==> src/rtl/ngv_lcd_bus.sv <==
// rtl/ngv_lcd_bus.sv - 8080-style write-only LCD bus driver with input FIFO
//
// Accepts {rs, data} words over a valid/ready handshake, buffers them in a
// small FIFO and replays each one on the parallel panel bus as a
// chip-select / write-strobe cycle with programmable setup, low and high
// times. Consecutive words are sent as a burst without releasing scs.
//
// Optional feature macro: NGV_LCD_HWRST_EN
//   defined     - after reset the FSM drives srst low for RST_LOW cycles,
//                 then waits RST_WAIT cycles before the first transfer.
//   not defined - the FSM starts in IDLE and srst is held at 1.
//
// Ports:
//   pclk      in   clock, rising edge
//   prst      in   asynchronous active-low reset
//   in_valid  in   word offered
//   in_ready  out  registered, equals !full
//   in_rs     in   0 = command, 1 = data
//   in_data   in   24-bit bus word
//   bl_on     in   backlight request
//   busy      out  FSM active or FIFO holding words
//   sblk      out  backlight, registered copy of bl_on
//   scs       out  chip select, active low
//   srs       out  register select
//   swr       out  write strobe, active low
//   srd       out  read strobe, constant 1
//   srst      out  panel reset, active low
//   sdata     out  24-bit bus data
module ngv_lcd_bus #(
    parameter int CS_SETUP   = 1,
    parameter int WR_LOW     = 2,
    parameter int WR_HIGH    = 2,
    parameter int FIFO_DEPTH = 4,
    parameter int RST_LOW    = 16,
    parameter int RST_WAIT   = 64
) (
    input  logic        pclk,
    input  logic        prst,
    input  logic        in_valid,
    output logic        in_ready,
    input  logic        in_rs,
    input  logic [23:0] in_data,
    input  logic        bl_on,
    output logic        busy,
    output logic        sblk,
    output logic        scs,
    output logic        srs,
    output logic        swr,
    output logic        srd,
    output logic        srst,
    output logic [23:0] sdata
);

    localparam int AW      = $clog2(FIFO_DEPTH);
    localparam int MAX_A   = (CS_SETUP > WR_LOW) ? CS_SETUP : WR_LOW;
    localparam int MAX_B   = (WR_HIGH > RST_LOW) ? WR_HIGH : RST_LOW;
    localparam int MAX_C   = (MAX_A > MAX_B) ? MAX_A : MAX_B;
    localparam int MAX_CNT = (MAX_C > RST_WAIT) ? MAX_C : RST_WAIT;
    localparam int CW      = $clog2(MAX_CNT + 1);

    // Counter load values: a state lasting N cycles loads N-1 on entry.
    localparam logic [CW-1:0] LD_SETUP = CW'(CS_SETUP - 1);
    localparam logic [CW-1:0] LD_WR_LO = CW'(WR_LOW - 1);
    localparam logic [CW-1:0] LD_WR_HI = CW'(WR_HIGH - 1);
`ifdef NGV_LCD_HWRST_EN
    localparam logic [CW-1:0] LD_RST_LO = CW'(RST_LOW - 1);
    localparam logic [CW-1:0] LD_RST_WT = CW'(RST_WAIT - 1);
`endif

    typedef enum logic [2:0] {
        ST_RST_LO,
        ST_RST_WT,
        ST_IDLE,
        ST_SETUP,
        ST_WR_LO,
        ST_WR_HI
    } state_t;

    state_t         state_q;
    logic [CW-1:0]  cnt_q;
    logic           scs_q;
    logic           swr_q;
    logic           srs_q;
    logic           srd_q;
    logic           srst_q;
    logic [23:0]    sdata_q;
    logic           sblk_q;
    logic           in_ready_q;
    logic           busy_q;

    // FIFO storage and pointers (one extra bit distinguishes full from empty)
    logic [24:0]    mem_q [FIFO_DEPTH];
    logic [AW:0]    wr_ptr_q;
    logic [AW:0]    rd_ptr_q;
    logic [AW:0]    wr_ptr_d;
    logic [AW:0]    rd_ptr_d;
    logic           full_d;
    logic           empty;
    logic           nempty_q;
    logic           can_pop;
    logic           push;
    logic           pop;
    logic [24:0]    head;

    assign push  = in_valid && in_ready_q;
    assign empty = (wr_ptr_q == rd_ptr_q);
    // The pop decision uses a one-cycle-delayed non-empty flag, giving the
    // two-edge push-to-scs latency; gating with !empty keeps a stale flag
    // from ever popping an empty FIFO.
    assign can_pop = nempty_q && !empty;
    assign head    = mem_q[rd_ptr_q[AW-1:0]];
    assign pop     = can_pop &&
                     ((state_q == ST_IDLE) || ((state_q == ST_WR_HI) && (cnt_q == '0)));

    always_comb begin
        wr_ptr_d = wr_ptr_q + {{AW{1'b0}}, push};
        rd_ptr_d = rd_ptr_q + {{AW{1'b0}}, pop};
        full_d   = (wr_ptr_d[AW] != rd_ptr_d[AW]) &&
                   (wr_ptr_d[AW-1:0] == rd_ptr_d[AW-1:0]);
    end

    always_ff @(posedge pclk) begin
        if (push) begin
            mem_q[wr_ptr_q[AW-1:0]] <= {in_rs, in_data};
        end
    end

    always_ff @(posedge pclk or negedge prst) begin
        if (!prst) begin
            wr_ptr_q   <= '0;
            rd_ptr_q   <= '0;
            nempty_q   <= 1'b0;
            in_ready_q <= 1'b0;
            busy_q     <= 1'b1;
            sblk_q     <= 1'b0;
        end else begin
            wr_ptr_q   <= wr_ptr_d;
            rd_ptr_q   <= rd_ptr_d;
            nempty_q   <= !empty;
            in_ready_q <= !full_d;
            busy_q     <= (state_q != ST_IDLE) || !empty || push;
            sblk_q     <= bl_on;
        end
    end

    always_ff @(posedge pclk or negedge prst) begin
        if (!prst) begin
`ifdef NGV_LCD_HWRST_EN
            state_q <= ST_RST_LO;
            cnt_q   <= LD_RST_LO;
            srst_q  <= 1'b0;
`else
            state_q <= ST_IDLE;
            cnt_q   <= '0;
            srst_q  <= 1'b1;
`endif
            scs_q   <= 1'b1;
            swr_q   <= 1'b1;
            srs_q   <= 1'b0;
            srd_q   <= 1'b1;
            sdata_q <= '0;
        end else begin
            case (state_q)
`ifdef NGV_LCD_HWRST_EN
                ST_RST_LO: begin
                    if (cnt_q == '0) begin
                        state_q <= ST_RST_WT;
                        cnt_q   <= LD_RST_WT;
                        srst_q  <= 1'b1;
                    end else begin
                        cnt_q <= cnt_q - 1'b1;
                    end
                end
                ST_RST_WT: begin
                    if (cnt_q == '0) begin
                        state_q <= ST_IDLE;
                    end else begin
                        cnt_q <= cnt_q - 1'b1;
                    end
                end
`endif
                ST_IDLE: begin
                    if (pop) begin
                        state_q <= ST_SETUP;
                        cnt_q   <= LD_SETUP;
                        scs_q   <= 1'b0;
                        srs_q   <= head[24];
                        sdata_q <= head[23:0];
                    end
                end
                ST_SETUP: begin
                    if (cnt_q == '0) begin
                        state_q <= ST_WR_LO;
                        cnt_q   <= LD_WR_LO;
                        swr_q   <= 1'b0;
                    end else begin
                        cnt_q <= cnt_q - 1'b1;
                    end
                end
                ST_WR_LO: begin
                    if (cnt_q == '0) begin
                        state_q <= ST_WR_HI;
                        cnt_q   <= LD_WR_HI;
                        swr_q   <= 1'b1;
                    end else begin
                        cnt_q <= cnt_q - 1'b1;
                    end
                end
                ST_WR_HI: begin
                    if (cnt_q == '0) begin
                        if (pop) begin
                            // Burst: next word goes out without releasing scs.
                            state_q <= ST_SETUP;
                            cnt_q   <= LD_SETUP;
                            srs_q   <= head[24];
                            sdata_q <= head[23:0];
                        end else begin
                            state_q <= ST_IDLE;
                            scs_q   <= 1'b1;
                        end
                    end else begin
                        cnt_q <= cnt_q - 1'b1;
                    end
                end
                default: begin
                    state_q <= ST_IDLE;
                    scs_q   <= 1'b1;
                    swr_q   <= 1'b1;
                end
            endcase
        end
    end

    assign in_ready = in_ready_q;
    assign busy     = busy_q;
    assign sblk     = sblk_q;
    assign scs      = scs_q;
    assign srs      = srs_q;
    assign swr      = swr_q;
    assign srd      = srd_q;
    assign srst     = srst_q;
    assign sdata    = sdata_q;

endmodule

==> config.mk <==
export PLATFORM = ihp-sg13g2
export DESIGN_NAME = ngv_lcd_bus
export DESIGN_NICKNAME = d
export VERILOG_FILES = /design/src/rtl/ngv_lcd_bus.sv
export SDC_FILE = /design/constraint.sdc
export NUM_CORES = 1
export LEC_CHECK = 0
export BUFFER_PORTS_ARGS = -buffer_cell sg13g2_buf_2
export CAP_MARGIN = 20
export CORE_UTILIZATION = 55
export DETAILED_ROUTE_END_ITERATION = 7
export GPL_TIMING_DRIVEN = 0
export PLACE_DENSITY_LB_ADDON = 0.15
export SLEW_MARGIN = 25
export SYNTH_ARGS = -nofsm -noshare
export SYNTH_HDL_FRONTEND = slang
export SYNTH_SLANG_ARGS = --single-unit
==> constraint.sdc <==
create_clock -name pclk -period 3.4 [get_ports pclk]
set_input_delay 0 -clock pclk [delete_from_list [all_inputs] [get_ports pclk]]
set_output_delay 0 -clock pclk [all_outputs]
set_load 0.02 [all_outputs]
==> flow_summary.json, run 1 <==
{
  "grt_pass1_wl_um": 31000,
  "final-hold-violation-count": 0,
  "synthDistinctLibCells": 32,
  "netlist_area_um2": 12100,
  "area_delta_synth_final_pct": 28.7,
  "cts-root-buf": "buf_8",
  "grt_util_all_layers_pct": 8.15,
  "status": "finished with violations",
  "synth_top_area_share_pct": 59.4,
  "ir_drop_mv": 17.3,
  "tap_cells": 0,
  "gr-total-overflow": 0,
  "rows": 38,
  "num_vias": 4025,
  "dominantRegCellSynth": "dfrbpq_1",
  "postLayoutCellArea_um2": 15600,
  "maxCapViolCount": 0,
  "dieArea_um2": 33700,
  "crit_type": "reg2reg",
  "hp-class": "in2reg",
  "critPathLaunchType": "flip-flop",
  "cp_data_arrival_time_ns": 2.51,
  "routed_wl_um": 19500,
  "cts-resized-gates": 0,
  "rsz0062_at_grt": "false",
  "post-route-min-period_ns": 2.26,
  "powerDensity_nw_per_um2": 541,
  "synth.most_common_cell": "dfrbpq_1",
  "multiInputGateArea_um2": 4270,
  "gp_congestion": 0.475,
  "cts_max_level": 5,
  "skew_ns": 0.00544,
  "cts_tree": "done",
  "nets": 739,
  "syn-mean-instance-area_um2": 27.2,
  "yosys_warnings": 1,
  "clockBufferDepth": 3,
  "fmax_mhz": 442,
  "ant_nets": 0,
  "slew_headroom_pct": 82.2,
  "rrSetupSlack_ns": 1.14,
  "diodes": 0,
  "drv_fanout": 1,
  "fin_cells": 721,
  "clkLatencyLatePin_ns": 0.37,
  "core-area_um2": 21200,
  "grt_pass1_vias": 4498,
  "cts_made_buffers": 49,
  "tns_ns": 0,
  "dp_hpwl_um": 14100,
  "post_cts.repair.setup_buffers": 0,
  "crit_required_ns": 3.65,
  "clock-sinks": 147,
  "setup_violations": 0,
  "post-route-period-util_pct": 66.5,
  "vias_per_cell": 5.58,
  "antenna_found_initial": 0,
  "grt_max_degree": 17,
  "violations": "max-fanout violations",
  "yosysSeqAreaShare_pct": 59.4,
  "p_leak_nw": 492,
  "pin_count": 61,
  "drv_slew": 0,
  "synthCells": 446,
  "worst_pin_slew_ns": 0.447,
  "yosys_register_bits": 147,
  "dp.cells": 631,
  "wl_per_cell_um": 27.0,
  "drtPass1Iterations": 4,
  "start_util_pct": 57.1,
  "synth_top_area_cell": "dfrbpq_1",
  "drt_iter0_markers": 170,
  "die_x_um": 183,
  "synth_area_leaders": "dfrbpq_1 (59%), mux2_1 (18%), mux4_1 (7.9%)",
  "cp_max_fo": 8,
  "io_buffer_count": 58,
  "n_fill_cell": 842,
  "placed_cell_area_um2": 13600,
  "critPathCaptureType": "flip-flop",
  "die_h_um": 183,
  "final_layout_size_suffix_gt1_share_pct": 18.9,
  "clk_pin_slew_worst_paths_ns": 0.03,
  "regArea_um2": 7200,
  "synth_common_cells": "dfrbpq_1 (147), mux2_1 (119), mux4_1 (25), buf_1 (20), o21ai_1 (19)",
  "drcViolationCount": 0
}
[flip-flops by register name (all words and copies together), names as in the netlist]
signal    count
srs           1
scs           1
swr           1
busy          1
state_q       3
cnt_q         7
nempty_q      1
rd_ptr_q      3
mem_q       100
wr_ptr_q      3
in_ready      1
sblk          1
sdata        24
[report_power, final]
| part | total [W] | switching (W) | internal [W] |
|---|---|---|---|
| Clock | 0.00201 | 0.000601 | 0.00140 |
| Sequential | 0.00385 | 0.000296 | 0.00355 |
| Combinational | 0.00258 | 0.00100 | 0.00158 |
| Total | 0.00843 | 0.00190 | 0.00653 |
[layout make-up]
type / count / area share (%)
tie: 102 / 4.74
inverter: 11 / 0.384
timing repair buffer: 112 / 7.51
multi-input combinational: 253 / 27.4
clock inverter: 13 / 0.454
buffer: 34 / 3.74
sequential: 147 / 46.2
clock buffer: 49 / 9.64
[layer usage]
metal / vias up / track usage (%) / wire length, µm
Metal5: - / 0 / 0
Metal4: 0 / 0 / 270
Metal3: 39 / 12.5 / 8220
Metal2: 1801 / 21.1 / 11000
Metal1: 2185 / - / -
[repair_timing]
item / CTS / global route
hold buffers: 28 / 0
endpoints found under the hold margin: 106 / 0
setup endpoints to repair: 0 / 0
[placed cells by master (no fill, tap or decap), types with 2 or more instances in the layout]
cell	netlist	layout
o21ai_1	19	19
dfrbpq_1	147	147
buf_8	9	42
a21oi_1	5	5
buf_2	0	58
dlygate4sd3_1	0	28
inv_1	11	24
nor2_1	17	17
nor3_1	2	2
mux2_1	119	119
mux4_1	25	25
nand4_1	3	3
tiehi	1	102
xnor2_1	7	7
buf_16	5	21
mux2_2	8	8
and2_1	5	5
nand2_1	11	11
and2_2	2	2
buf_1	20	46
nor2b_1	4	4
nand2b_1	2	2
a21o_1	2	2
a221oi_1	3	3
or2_1	2	2
nand3_1	5	5
xor2_1	4	4
nand3b_1	2	2
[worst max-delay path, stage by stage (launching register included)]
cell      delay, ns
dfrbpq_1       0.21
buf_16         0.09
buf_1          0.21
xnor2_1        0.22
a221oi_1       0.36
buf_8          0.16
buf_1          0.27
buf_8          0.16
buf_1          0.24
mux2_1         0.23
[path summary, 6_finish.rpt]
path	start	endpoint	cells after the start
setup / recovery	rd_ptr_q[1]	sdata[12]	9
hold reg to reg	swr	swr	2
setup reg to reg	rd_ptr_q[1]	sdata[12]	9
max in group asynchronous	prst	sdata[18]	5
hold / removal	bl_on	sblk	2
min in group asynchronous	prst	wr_ptr_q[1]	3
[logic make-up after synthesis]
kind of cell | after synthesis | share of synthesized area (%)
other cells | 1 | 0.0599
xor+xnor | 11 | 1.32
buf+inv | 45 | 5.31
flops | 147 | 59.4
mux | 152 | 27.0
compound gates | 30 | 2.48
simple gates | 60 | 4.43
[through the flow]
step	hold slack, ns	worst slack [ns]	utilization (%)	power [W]
2_1_floorplan	0.0322	1.98	-	0.00581
3_3_place_gp	0.0921	1.84	63.0	0.00629
3_5_place_dp	0.0913	1.09	63.9	0.00645
4_1_cts	0.0743	1.09	73.5	0.00850
5_1_grt	0.0671	0.973	73.5	0.00882
6_report	0.0993	1.14	73.5	0.00843
No activity file was read; power rests on OpenSTA's default activity.
==> run 2, diff against run 1 <==
--- a/config.mk
+++ b/config.mk
@@ -5,6 +5,7 @@
 export SDC_FILE = /design/constraint.sdc
 export NUM_CORES = 1
 export LEC_CHECK = 0
+export ABC_AREA = 1
 export BUFFER_PORTS_ARGS = -buffer_cell sg13g2_buf_2
 export CAP_MARGIN = 20
 export CORE_UTILIZATION = 55
==> constraint.sdc (replaced) <==
create_clock -name pclk -period 2.35 [get_ports pclk]
set_input_delay 0 -clock pclk [delete_from_list [all_inputs] [get_ports pclk]]
set_output_delay 0 -clock pclk [all_outputs]
set_load 0.02 [all_outputs]
==> run 2 against run 1 <==
  * The run still ends with max-fanout violations unresolved
  * Global-route usage grew 2.4 points
  * Sequential share of layout area decreased by 0.20 points
  * Core utilization up 0.57 points
  * Clock power increased by 46%
  * Register-to-register slack worse by 0.74 ns
  * Clock-buffer cell count stayed put
  * Clock skew about the same
  * Combinational power is 18% higher
  * Area after synthesis down 0.55%
  * Non-clock buffer count is 32 higher
  * Cell count increased by 40%
  * Largest cell class unchanged
  * Highest routed layer is now Metal5
==> flow_summary.json, run 2 <==
{
  "post-route-min-period_ns": 1.95,
  "grt_util_all_layers_pct": 10.6,
  "cts-root-buf": "buf_8",
  "synth.most_common_cell": "o21ai_1",
  "slowest_stage": "nand3_1",
  "ctsHoldBuffers": 27,
  "placed_cell_area_um2": 13700,
  "synthDistinctLibCells": 24,
  "final-hold-violation-count": 0,
  "wl_per_cell_um": 25.5,
  "hp-class": "in2reg",
  "clk_pin_slew_worst_paths_ns": 0.03,
  "path_cells": "nor2_2, nand3_1, nor2b_2, nand3_1, nand2_2, buf_8, buf_1, nand2_2, buf_8, buf_4, buf_1, mux2_1",
  "worst_pin_slew_ns": 0.282,
  "dp_hpwl_um": 18700,
  "core-area_um2": 21200,
  "io_buffer_count": 58,
  "path_delay_family": "simple AND/OR/NAND/NOR gates",
  "post-route-period-util_pct": 82.9,
  "mostFrequentLayoutCells": "o21ai_1 (189), dfrbpq_1 (147), nand2_1 (125)",
  "gp_congestion": 0.489,
  "yosys_register_bits": 147,
  "critPathCaptureType": "flip-flop",
  "synthCells": 715,
  "cp_max_fo": 8,
  "cts_made_buffers": 49,
  "status": "finished with violations",
  "setup_ws_ns": 0.403,
  "final_common_cell": "o21ai_1",
  "drv_fanout": 1,
  "rsz0062_at_grt": "false",
  "vias_per_cell": 5.74,
  "drt_iter0_markers": 343,
  "tap_cells": 0,
  "drcViolationCount": 0,
  "gr-total-overflow": 0,
  "pre_cts_ws_ns": 0.428,
  "p_leak_nw": 466,
  "path_buf_inv": 5,
  "synth_top_area_cell": "dfrbpq_1",
  "cts_tree": "done",
  "routed_wl_um": 25700,
  "setup_violations": 0,
  "post_cts.repair.setup_buffers": 0,
  "area_delta_synth_final_pct": 30.0,
  "powerDensity_nw_per_um2": 722,
  "violations": "max-fanout violations",
  "largest_register_ffs": 100,
  "clock-sinks": 147,
  "synth_common_cells": "o21ai_1 (189), dfrbpq_1 (147), nand2_1 (125), inv_1 (78), buf_1 (41)",
  "tns_ns": 0,
  "netlist_area_um2": 12100,
  "start_util_pct": 57.0,
  "skew_ns": 0.00557,
  "cts-resized-gates": 0,
  "hold-worst-slack_ns": 0.105,
  "cp_slowest_stage_delay_ns": 0.22,
  "fmax_mhz": 513,
  "yosysSeqAreaShare_pct": 59.7,
  "num_vias": 5793,
  "final_layout_size_suffix_gt1_share_pct": 12.3,
  "crit_required_ns": 2.60,
  "grt_max_degree": 17,
  "critPathLaunchType": "flip-flop",
  "synth_top_area_share_pct": 59.7,
  "clockBufferDepth": 3,
  "drtPass1Iterations": 5,
  "dieArea_um2": 33500,
  "nets": 1028,
  "antenna_found_initial": 0,
  "maxCapViolCount": 0,
  "grt_pass1_vias": 5890,
  "syn-mean-instance-area_um2": 16.9,
  "die_h_um": 183,
  "diodes": 0,
  "ir_drop_mv": 30.7,
  "rows": 38,
  "pin_count": 61,
  "clkLatencyLatePin_ns": 0.37,
  "grt_pass1_wl_um": 40300,
  "drv_slew": 0,
  "yosys_warnings": 1,
  "cts_max_level": 5,
  "slew_headroom_pct": 88.8,
  "ant_nets": 0,
  "cp_data_arrival_time_ns": 2.20,
  "die_x_um": 183,
  "synth_area_leaders": "dfrbpq_1 (60%), o21ai_1 (14%), nand2_1 (7.5%)",
  "crit_type": "reg2reg",
  "dominantRegCellSynth": "dfrbpq_1",
  "postLayoutCellArea_um2": 15700
}
[run 2: changes by cell type after synthesis, moves of 8 or more]
cell and delta:
mux2_2 -8, mux4_1 -25, inv_1 +67, nor2_1 +20
a21oi_1 +23, buf_1 +21, o21ai_1 +170, nand2_1 +114
mux2_1 -94
[run 2: power breakdown]
part | switching, W | internal, W | total [W]
Clock | 0.000896 | 0.00203 | 0.00293
Combinational | 0.00186 | 0.00117 | 0.00304
Sequential | 0.000380 | 0.00497 | 0.00535
Total | 0.00314 | 0.00817 | 0.0113
[run 2: routing by layer]
layer | GRT usage [%] | vias up | wire, µm
Metal4 | 0.496 | 2 | 1530
Metal2 | 27.6 | 2634 | 13500
Metal5 | 0 | - | 7
Metal3 | 15.7 | 214 | 10600
Metal1 | - | 2943 | -
[run 2: final cells by class]
class,count,area [µm²]
Sequential cell,147,7200
Tie cell,102,740
Fill cell,918,5500
Timing Repair Buffer,132,1310
Clock buffer,49,1500
Inverter,78,425
Clock inverter,13,70.8
Multi-Input combinational cell,443,4030
Buffer,46,388
[run 2: final timing paths]
| path | from | endpoint | cells after the start | slack (ns) |
|---|---|---|---|---|
| max | cnt_q[0] | sdata[17] | 12 | 0.40 |
| min | bl_on | sblk | 2 | 0.11 |
| max reg2reg | cnt_q[0] | sdata[17] | 12 | 0.40 |
| min reg2reg | cnt_q[6] | cnt_q[6] | 2 | 0.28 |
| max in group asynchronous | prst | cnt_q[6] | 5 | 1.50 |
| min in group asynchronous | prst | wr_ptr_q[0] | 3 | 0.23 |
[run 2: stage by stage]
step,total power (W),instances,utilization [%]
floorplan,0.00726,816,-
global placement,0.00801,874,62.9
detailed placement,0.00831,921,64.5
CTS,0.0113,1010,74.0
global route,0.0119,1010,74.0
finish,0.0113,1010,74.0
[run 2: cells by family after synthesis]
logic type,share of synthesized area (%)
DFF,59.7
and+or+nand+nor,12.2
other,0.0602
xor gates and xnor gates,0.843
muxes,3.76
buffers and inverters,6.74
AOI/OAI and AO/OA,16.6
==> run 3, diff against run 2 <==
==> constraint.sdc (replaced) <==
create_clock -name pclk -period 1.84 [get_ports pclk]
set_input_delay 0 -clock pclk [delete_from_list [all_inputs] [get_ports pclk]]
set_output_delay 0 -clock pclk [all_outputs]
set_load 0.02 [all_outputs]
==> run 3 against run 2 <==
  * The run still ends with max-fanout violations unresolved
  * Sequential power is 28% higher
  * Combinational power is 28% higher
  * Global-route usage hardly changed
  * Sequential share of layout area hardly changed
  * Maximum frequency is 15% higher
  * Worst setup slack worse by 0.26 ns
  * Hold slack hardly changed
  * Flip-flop and latch count stayed put
  * Cell area hardly changed
  * Critical path type unchanged
  * Largest cell class unchanged
  * Largest power group unchanged
==> flow_summary.json, run 3 (synthesis results as in run 2) <==
{
  "status": "finished with violations",
  "violations": "max-fanout violations",
  "core-area_um2": 21200,
  "critPathCaptureType": "flip-flop",
  "holdPathEnd": "sblk",
  "wl_per_cell_um": 25.5,
  "critPathLaunchType": "flip-flop",
  "final_util_pct": 74.1,
  "fmax_mhz": 590,
  "ant_nets": 0,
  "p_leak_nw": 465,
  "ir_drop_mv": 39.3,
  "final-hold-violation-count": 0,
  "vias_per_cell": 5.76,
  "drt_iter0_markers": 365,
  "setup_violations": 0,
  "cp_data_arrival_time_ns": 1.95,
  "crit_path_start": "cnt_q[0]",
  "setup_ws_ns": 0.145,
  "clkLatencyLatePin_ns": 0.37,
  "drv_slew": 0,
  "slowest_stage": "dfrbpq_1",
  "placed_cell_area_um2": 13700,
  "pin_count": 61,
  "post-route-min-period_ns": 1.70,
  "clk_pin_slew_worst_paths_ns": 0.03,
  "gr-total-overflow": 0,
  "die_x_um": 183,
  "grt_max_degree": 17,
  "cts-root-buf": "buf_8",
  "gp_congestion": 0.489,
  "dieArea_um2": 33500,
  "tap_cells": 0,
  "grt_util_all_layers_pct": 10.6,
  "final_layout_size_suffix_gt1_share_pct": 12.6,
  "drcViolationCount": 0,
  "cts_made_buffers": 49,
  "largest_register_ffs": 100,
  "powerDensity_nw_per_um2": 922,
  "mostFrequentLayoutCells": "o21ai_1 (189), dfrbpq_1 (147), nand2_1 (125)",
  "io_buffer_count": 58,
  "rows": 38,
  "cp_max_fo": 8,
  "min-delay-start": "bl_on",
  "slew_headroom_pct": 88.8,
  "cp_slowest_stage_delay_ns": 0.20,
  "clock-sinks": 147,
  "nets": 1029,
  "pre_cts_ws_ns": -0.0819,
  "worst_pin_slew_ns": 0.280,
  "crit_type": "reg2reg",
  "grt_pass1_wl_um": 40300,
  "post-route-period-util_pct": 92.1,
  "area_delta_synth_final_pct": 30.1,
  "diodes": 0,
  "rr_worst_depth": 12,
  "cts_tree": "done",
  "rrSetupSlack_ns": 0.14,
  "drv_fanout": 1,
  "antenna_found_initial": 0,
  "crit_required_ns": 2.09,
  "dp_hpwl_um": 18700,
  "clockBufferDepth": 3,
  "r2r-end": "sdata[17]",
  "routed_wl_um": 25800,
  "rsz0062_at_grt": "false",
  "min_path_cells": 2,
  "start_util_pct": 57.0,
  "num_vias": 5819,
  "path_cells": "nor2_2, nand3_1, nor2b_2, nand3_1, nand2_2, buf_8, buf_2, nand2_2, buf_8, buf_4, buf_2, mux2_1",
  "die_h_um": 183,
  "skew_ns": 0.00517,
  "grt_pass1_vias": 5890,
  "cts_max_level": 5,
  "hp-class": "in2reg",
  "postLayoutCellArea_um2": 15700,
  "maxCapViolCount": 0,
  "final_common_cell": "o21ai_1",
  "rr_startpoint": "cnt_q[0]",
  "drtPass1Iterations": 5
}
==> run 3: changes by cell type in the layout (fill, tap and decap cells not counted) <==
cell,before,now
buf_1,88,86
buf_2,58,61
==> run 3: layout make-up <==
| type | count | area [µm²] |
|---|---|---|
| timing repair buffer | 133 | 1320 |
| clock inverter | 13 | 70.8 |
| tie | 102 | 740 |
| sequential | 147 | 7200 |
| inverter | 78 | 425 |
| clock buffer | 49 | 1500 |
| fill | 918 | 5480 |
| multi-input combinational | 443 | 4030 |
| buffer | 46 | 388 |
==> run 3: where the power goes <==
group,internal (W),switching (W)
sequential,0.00634,0.000487
clock,0.00260,0.00115
combinational,0.00151,0.00238
==> run 3: repair_timing <==
action / CTS / global route
pin swaps: 1 / 0
resized for setup: 0 / 3
endpoints found under the setup margin: 16 / 16
setup buffers: 1 / 0
endpoints found under the hold margin: 103 / 0
hold buffers: 27 / 0
==> run 3: worst max path at each step <==
stage,to,slack (ns),cells past startpoint
final,sdata[17],0.14,12
after global routing,sdata[15],0.03,10
after CTS,sdata[17],0.02,12
after detailed placement,sdata[17],-0.08,12
after global placement,in_ready,0.35,13
after floorplan,in_ready,0.50,13
==> run 3: per-stage QoR <==
step                      total power (W)  TNS [ns]  cells  hold slack, ns
final                              0.0145         0   1011           0.106
after global routing               0.0152         0   1011          0.0816
after CTS                          0.0144         0   1011          0.0869
after detailed placement           0.0106    -0.778    921          0.0922
after global placement             0.0102         0    874          0.0908
after floorplan                   0.00928         0    816          0.0322
==> run 3: critical path: cells and delay by family, from the launching register on <==
kind	cells	cell delay, ns
simple gates	6	0.66
buf+inv	5	0.54
flops	1	0.20
mux	1	0.17
==> run 3: metal layers <==
| metal | share of wire (%) | GRT usage, % | routed length (µm) | vias up |
|---|---|---|---|---|
| Metal1 | - | - | - | 2945 |
| Metal2 | 52 | 27.6 | 13500 | 2654 |
| Metal3 | 41 | 15.7 | 10700 | 214 |
| Metal4 | 6.0 | 0.496 | 1540 | 6 |
| Metal5 | 0.047 | 0 | 12 | - |
